### src/rtl/mux_n_1_scan_pkg.sv
// rtl/mux_n_1_scan_pkg.sv - shared state encodings and width helper for scanning muxes
package mux_n_1_scan_pkg;

    typedef enum logic {
        ST_MANUAL = 1'b0,
        ST_SCAN   = 1'b1
    } scan_state_t;

    // Constant-foldable ceil(log2(value)); returns 0 for value <= 1.
    function automatic int clog2(input int value);
        int result;
        result = 0;
        for (int i = 0; i < 31; i++) begin
            if ((1 << i) < value) begin
                result = i + 1;
            end
        end
        return result;
    endfunction

endpackage

### src/rtl/mux_n_1_scan_dwell_cnt.sv
// rtl/mux_n_1_scan_dwell_cnt.sv - dwell counter, pulses wrap on its last cycle of each dwell
module dwell_cnt
    import mux_n_1_scan_pkg::*;
#(
    parameter int DWELL = 10
) (
    input  logic clk,
    input  logic rst,
    input  logic enable,
    input  logic clear,
    output logic wrap
);

    localparam int DW = clog2(DWELL + 1);
    localparam logic [DW-1:0] LAST = DW'(DWELL - 1);

    logic [DW-1:0] dcnt;

    assign wrap = enable && !clear && (dcnt == LAST);

    always_ff @(posedge clk or posedge rst) begin
        if (rst) begin
            dcnt <= '0;
        end else if (clear || wrap) begin
            dcnt <= '0;
        end else if (enable) begin
            dcnt <= dcnt + 1'b1;
        end
    end

endmodule

### src/rtl/mux_n_1_scan.sv
// rtl/mux_n_1_scan.sv - registered N:1 mux with latched manual select or round-robin scan
module mux_n_1_scan
    import mux_n_1_scan_pkg::*;
#(
    parameter int CH    = 4,
    parameter int WIDTH = 8,
    parameter int DWELL = 10,
    localparam int CW   = clog2(CH)
) (
    input  logic                  sys_clk,
    input  logic                  sys_rst,
    input  logic [CH*WIDTH-1:0]   in_data,
    input  logic [CW-1:0]         sel,
    input  logic                  sel_load,
    input  logic                  scan_en,
    output logic [WIDTH-1:0]      out,
    output logic [CW-1:0]         out_ch,
    output logic                  out_valid,
    output logic                  ch_switch,
    output logic                  sel_err
);

    scan_state_t      state;
    scan_state_t      state_next;
    logic [CW-1:0]    cur_ch;
    logic [CW-1:0]    cur_ch_next;
    logic             sel_err_next;
    logic             scan_active;
    logic             wrap;
    logic             valid_q;
    logic [WIDTH-1:0] sel_data;

    // Counting only while scan_en is still high, so the exit cycle never advances the channel.
    assign scan_active = (state == ST_SCAN) && scan_en;

    dwell_cnt #(
        .DWELL (DWELL)
    ) u_dwell_cnt (
        .clk    (sys_clk),
        .rst    (sys_rst),
        .enable (scan_active),
        .clear  (!scan_active),
        .wrap   (wrap)
    );

    always_comb begin
        state_next   = scan_en ? ST_SCAN : ST_MANUAL;
        cur_ch_next  = cur_ch;
        sel_err_next = 1'b0;
        if (state == ST_MANUAL) begin
            if (sel_load) begin
                if (int'(sel) < CH) begin
                    cur_ch_next = sel;
                end else begin
                    sel_err_next = 1'b1;
                end
            end
        end else if (wrap) begin
            cur_ch_next = (cur_ch == CW'(CH - 1)) ? '0 : cur_ch + 1'b1;
        end
    end

    always_comb begin
        sel_data = '0;
        for (int k = 0; k < CH; k++) begin
            if (cur_ch == CW'(k)) begin
                sel_data = in_data[k*WIDTH +: WIDTH];
            end
        end
    end

    always_ff @(posedge sys_clk or posedge sys_rst) begin
        if (sys_rst) begin
            state     <= ST_MANUAL;
            cur_ch    <= '0;
            sel_err   <= 1'b0;
            out       <= '0;
            out_ch    <= '0;
            ch_switch <= 1'b0;
            valid_q   <= 1'b0;
            out_valid <= 1'b0;
        end else begin
            state     <= state_next;
            cur_ch    <= cur_ch_next;
            sel_err   <= sel_err_next;
            out       <= sel_data;
            out_ch    <= cur_ch;
            // out_ch still holds the previous cur_ch, so this flags the cycle out_ch changes.
            ch_switch <= (cur_ch != out_ch);
            valid_q   <= 1'b1;
            out_valid <= valid_q;
        end
    end

endmodule

### config.mk
export PLATFORM = ihp-sg13g2
export DESIGN_NAME = mux_n_1_scan
export DESIGN_NICKNAME = d
export VERILOG_FILES = /design/src/rtl/mux_n_1_scan_pkg.sv /design/src/rtl/mux_n_1_scan_dwell_cnt.sv /design/src/rtl/mux_n_1_scan.sv
export SDC_FILE = /design/constraint.sdc
export NUM_CORES = 1
export LEC_CHECK = 0
export BUFFER_PORTS_ARGS = -buffer_cell sg13g2_buf_2
export CAP_MARGIN = 10
export CELL_PAD_IN_SITES_DETAIL_PLACEMENT = 0
export CELL_PAD_IN_SITES_GLOBAL_PLACEMENT = 1
export CORE_UTILIZATION = 37
export DETAILED_ROUTE_END_ITERATION = 10
export PLACE_DENSITY = 0.87
export SYNTH_ARGS = -nofsm -noshare
export SYNTH_HDL_FRONTEND = slang
export SYNTH_SLANG_ARGS = --single-unit
### constraint.sdc
create_clock -name sys_clk -period 1.2 [get_ports sys_clk]
set_clock_uncertainty 0.15 [all_clocks]
set_input_delay 0.24 -clock sys_clk [delete_from_list [all_inputs] [get_ports sys_clk]]
set_output_delay 0.24 -clock sys_clk [all_outputs]
set_load 0.01 [all_outputs]
Yosys cells after proc, flatten, opt, wreduce, memory -nomap -nowiden
Cells that the tools add are included.
{ "classes": {"add_sub_neg": 2, "eq_ne": 6, "mux": 11, "n_reduce_logical": 8} }
{ "ops": {"columns": ["operator", "n"], "rows": [
  ["2-to-1 mux 8 bit", 4],
  ["2-to-1 mux 2 bit", 4],
  ["2-to-1 mux 4 bit", 2],
  ["adder 4 x 1 -> 4 bit, second input constant", 1],
  ["equality test 2 bit, second input constant", 2],
  ["equality test 4 bit, second input constant", 1],
  ["nonzero test 2 bit", 2],
  ["adder 2 x 1 -> 2 bit, second input constant", 1],
  ["equality test 2 x 1 -> 1 bit, second input constant", 1],
  ["logical AND 1 bit", 2],
  ["zero test 2 bit", 1],
  ["inequality test 2 x 1 -> 1 bit, second input constant", 1],
  ["inequality test 2 bit", 1],
  ["AND reduction 2 bit", 1],
  ["zero test 1 bit", 1],
  ["logical OR 1 bit", 1],
  ["2-to-1 mux 1 bit", 1]
]} }
{ "totals": {"reg_bits": 20, "input_bits": 38} }

Longest topological paths before layout
{ "logic_depth": {"word_depth": 5, "ltp_mapped": 3, "mapped_depth_nobuf": 3} }

Cells and area by module
A second synthesis with hierarchy kept.
{ "unflattened": {"hier_cells": 70, "area_unflattened_um2": 1736.4} }
{ "by_module_without_submodules": {"columns": ["mod", "n_inst", "cells_per_inst", "area_per_inst_um2"], "rows": [
  ["mux_n_1_scan", 1, 47, 1359.0],
  ["dwell_cnt", 1, 23, 377.4]
]} }

Worst setup path before layout
No wires, ideal clock.
{ "synth_path": {"path_kind": "input-to-reg", "from": "input sel_load", "to": "register cur_ch[1]", "setup_time_ns": 0.122, "arrival_ns": 0.649, "slack_ns": 0.280, "stages": 3, "path_cell_list": "nor2b_1 > mux2_1 > mux2_1"} }
{ "synth_between": {"elab_chain_len": 2} }
{ "synth_rtl": {"columns": ["item", "line_no", "text"], "rows": [
  ["start: declaration", "mux_n_1_scan.sv:14", "input logic sel_load,"],
  ["nonzero test 2 bit (no source line)", null, null],
  ["AND reduction 2 bit (no source line)", null, null],
  ["end signal: assignment", "mux_n_1_scan.sv:84", "cur_ch <= cur_ch_next;"],
  ["end: declaration", "mux_n_1_scan.sv:25", "logic [CW-1:0] cur_ch;"]
]} }
Every way passes these cells.
A chain may end at the register's enable or synchronous reset.

Final worst setup path
{ "layout_path": {"from": "register u_dwell_cnt.dcnt[3]", "to": "register cur_ch[0]"} }
{ "layout_between": {"elab_chain_len": 4} }
{ "layout_rtl": {"columns": ["item", "line_no", "text"], "rows": [
  ["start: declaration", "mux_n_1_scan_dwell_cnt.sv:17", "logic [DW-1:0] dcnt;"],
  ["start signal: assignment", "mux_n_1_scan_dwell_cnt.sv:27", "dcnt <= dcnt + 1'b1;"],
  ["equality test 4 bit", "mux_n_1_scan_dwell_cnt.sv:19", "assign wrap = enable && !clear && (dcnt == LAST);"],
  ["logical AND 1 bit", "mux_n_1_scan_dwell_cnt.sv:19", null],
  ["inequality test 2 x 1 -> 1 bit (no source line)", null, null],
  ["AND reduction 2 bit (no source line)", null, null]
]} }
Every way passes these cells.

==> metrics.sh <==
CP_MAX_FO=4
WORST-PATH-BUF-INV=0
LAYOUT_CELL_SHARE_WITH_DRIVE_STRENGTH_BEYOND_1_PCT=48.78
HOLD_PATH_CLASS='reg2reg'
SYNTH_TOP_CELLS_BY_AREA='dfrbpq_1, mux4_1, nor2b_1'
XOR_XNOR_SHARE_OF_THE_SYNTHESIZED_AREA_PCT=2.595
WORSTSETUPENDPOINTTYPE='flip-flop'
WL_METAL3_UM=1689
YS_FF_LATCH=20
GRT_MOST_USED_LAYER='Metal2'
CHIPHEIGHT_UM=102.4
MAXCAPVIOLCOUNT=0
CLK_SINK_COUNT=20
POST_DRT_VIA_CELL_RATIO=5.309
ROUTED_WIRE_LENGTH_PER_INSTANCE_UM=29.57
AREA_DELTA_SYNTH_FINAL_PCT=30.49
SYNTHMUXAREASHARE_PCT=20.32
RSZ0062_AT_GRT='false'
DETAILED_ROUTING_WIRELENGTH_ON_METAL2_UM=1947
MAIN_COMBINATIONAL_CELL_FAMILY_BY_AREA_AFTER_SYNTHESIS='multiplexers'
START_UTIL_PCT=39.15
GRT.OVERFLOW.TOTAL=0
POST-SYNTH-TOP-AREA-CELL='dfrbpq_1'
DP_HPWL_UM=3094
METAL3_USAGE_PCT=8.393
STARTPOINT_TYPE='flip-flop'
TRACK_USAGE_PCT=5.118
FIN_UTIL_PCT=51.08
ANTENNA_FOUND_INITIAL=0
POST-ROUTE-PERIOD-UTIL_PCT=82.89
PORTS_PLACED_ON_THE_BOUNDARY=51
INSERTEDDIODECOUNT=0
WORSTPATHREQUIRED_NS=1.10
SETUP_VIOL=0
MULTIINPUTGATEAREA_UM2=631.4
FINALWORSTSETUPSLACK_NS=0.2053
YS.WARNINGS.COUNT=1
ROWS=17
SYNTH_NETS=104
STATUS='complete, no violations'
DRT-PASS1-ITER-COUNT=2
MIN_PERIOD_NS=0.9947
SYN-MEAN-INSTANCE-AREA_UM2=25.43
ARRIVAL_NS=0.89
CPPEAKSTAGEDELAY_NS=0.22
SYNTH-COMPOUND-AREA-SHARE_PCT=3.890
CLOCK_TREE_FROM_TRITONCTS='done'
NETLIST-CELL-TYPE-COUNT=23
POST_SYNTHESIS_SIMPLE_GATE_AREA_FRACTION_PCT=10.81
WORST_IR_DROP_VDD_uV=3033
FMAX_MHz=1005
FINAL_ANTENNA_NET_COUNT=0
LAYOUT_COMMONEST_CELL='buf_2'
CTSLONGESTPATHBUFFERS=2
CTS_MAX_LEVEL=2
MAX_FANOUT_VIOLATION_COUNT=0
CPMAXSTAGEDELAYCELL='dfrbpq_1'
GR-USAGE-METAL2_PCT=12.63
SYNTHCELLS=66
CTS_ROOT_BUF='buf_2'
ROUTABILITYCONGESTION=0.5840
VIAS_IN_THE_FIRST_GLOBAL_ROUTE=760
HOLD_VIOL_FINAL=0
TAP_CELLS=0
WIRE_LENGTH_OF_THE_FIRST_GLOBAL_ROUTING_PASS_UM=5630
DIE-AREA_UM2=10480
PATH_CLK_SLEW_NS=0.06
GRT_UTIL_METAL4_PCT=0
I_O_BUFFERS=49
PORTION_OF_THE_POST_SYNTHESIS_AREA_USED_BY_SEQUENTIAL_ELEMENTS_PCT=58.38
POWER.DENSITY_nW_PER_UM2=690.5
YOSYSTOPAREACELLSHARE_PCT=58.38
INITIALDRTVIOLATIONCOUNT=45
FINAL_NETS=163
REL_SLEW_SLACK_PCT=89.12
FINAL-MAX-SLEW-VIOLATION-COUNT=0
FILLERINSTANCES=255
CELL_AREA_AFTER_SYNTHESIS_UM2=1678
SEQUENTIAL_CELL_AREA_IN_THE_FINAL_LAYOUT_UM2=979.8
STD_CELL_CORE_AREA_UM2=4287
METAL4ROUTEDLENGTH_UM=0
CLASS_OF_THE_MOST_CRITICAL_SETUP_PATH='reg2reg'
VIAS=653
LAYOUT_COMMON_CELLS='buf_2, dfrbpq_1, mux4_1'
CTS_BUFFERS=5
WL_UM=3637
CRIT_CHAIN='nor2b_1, nand4_1, a221oi_1'
POST-PLACE-WS_NS=0.1748
WORSTMARGINPINSLEW_NS=0.2729
WORSTSKEWPAIRLATENCY_NS=0.19
FP.DIEW_UM=102.4
DRC_ERRORS=0
POWER.LEAKAGE_nW=142.7
CRITICAL-PATH-TOP-DELAY-FAMILY='simple AND/OR/NAND/NOR gates'
FINALSETUPTNS_NS=0
GRT_MAX_DEGREE=9
-- cells in the mapped netlist --
| library cell | count |
|---|---|
| a21o_1 | 1 |
| inv_1 | 3 |
| and2_1 | 1 |
| tiehi | 1 |
| nor2_1 | 5 |
| buf_4 | 2 |
| tielo | 1 |
| nand2_2 | 1 |
| mux4_1 | 8 |
| nand2b_2 | 1 |
| nand4_1 | 1 |
| nor4_2 | 1 |
| buf_1 | 1 |
| nor2b_1 | 6 |
| xnor2_1 | 3 |
| o21ai_1 | 1 |
| nand2_1 | 2 |
| nand2b_1 | 1 |
| a22oi_1 | 1 |
| a21oi_1 | 2 |
| mux2_1 | 2 |
| dfrbpq_1 | 20 |
| a221oi_1 | 1 |
-- final timing paths --
kind / startpoint / endpoint / slack [ns] / cells after the start
worst max register to register: u_dwell_cnt.dcnt[3]$_DFF_PP0_ / cur_ch[0]$_DFFE_PP0P_ / 0.21 / 3
worst max-delay path: u_dwell_cnt.dcnt[3]$_DFF_PP0_ / cur_ch[0]$_DFFE_PP0P_ / 0.21 / 3
max in group asynchronous: sys_rst / u_dwell_cnt.dcnt[0]$_DFF_PP0_ / 0.50 / 3
min in group asynchronous: sys_rst / u_dwell_cnt.dcnt[1]$_DFF_PP0_ / 0.20 / 2
worst min register to register: valid_q$_DFF_PP0_ / out_valid$_DFF_PP0_ / 0.05 / 0
worst min-delay path: valid_q$_DFF_PP0_ / out_valid$_DFF_PP0_ / 0.05 / 0
-- worst reg2reg max path, stage delays in order, from the launching register on --
cell,delay [ns]
dfrbpq_1,0.22
nor2b_1,0.18
nand4_1,0.16
a221oi_1,0.15
-- timing repair --
action,in CTS,in global routing
resized for setup,0,0
hold endpoints to repair,0,1
setup buffers,0,0
hold buffers,0,1
-- report_power, final --
part	switching (mW)	total, mW	internal [mW]
combinational	0.102	0.274	0.172
sequential	0.0300	1.02	0.993
clock	0.132	0.215	0.0828
total	0.264	1.51	1.25
-- flip-flops by register name, indices dropped and copies added (netlist names) --
signal / flops
out_valid: 1
valid_q: 1
u_dwell_cnt.dcnt: 4
state: 1
out: 8
cur_ch: 2
out_ch: 2
ch_switch: 1
-- logic make-up after synthesis --
kind of cell | count (synthesis)
other | 2
AOI/OAI and AO/OA | 6
and+or+nand+nor | 19
buffers and inverters | 6
DFF | 20
xor gates and xnor gates | 3
muxes | 10
-- area by class of cell --
class	instances	area share [%]
clock buffers	5	2.071
inverters	3	0.7457
multi-input cells	38	28.83
flip-flops and latches	20	44.74
tie cells	2	0.6628
repair buffers	55	22.95
-- layer usage --
| metal | up-vias | part of all wire (%) |
|---|---|---|
| Metal5 | - | 0 |
| Metal1 | 370 | - |
| Metal3 | 0 | 46 |
| Metal2 | 283 | 54 |
| Metal4 | 0 | 0 |
-- stage by stage --
stage	hold WS (ns)	cell area, um2	cells	power [mW]
finish	0.05015	2190	123	1.512
global route	0.05483	2190	123	1.573
CTS	0.0005334	2174	122	1.519
detailed placement	0.03576	2128	117	1.313
global placement	0.03496	2128	117	1.305
floorplan	0.03358	1678	66	1.189
Note: power is estimated with default switching activity, not from simulation.
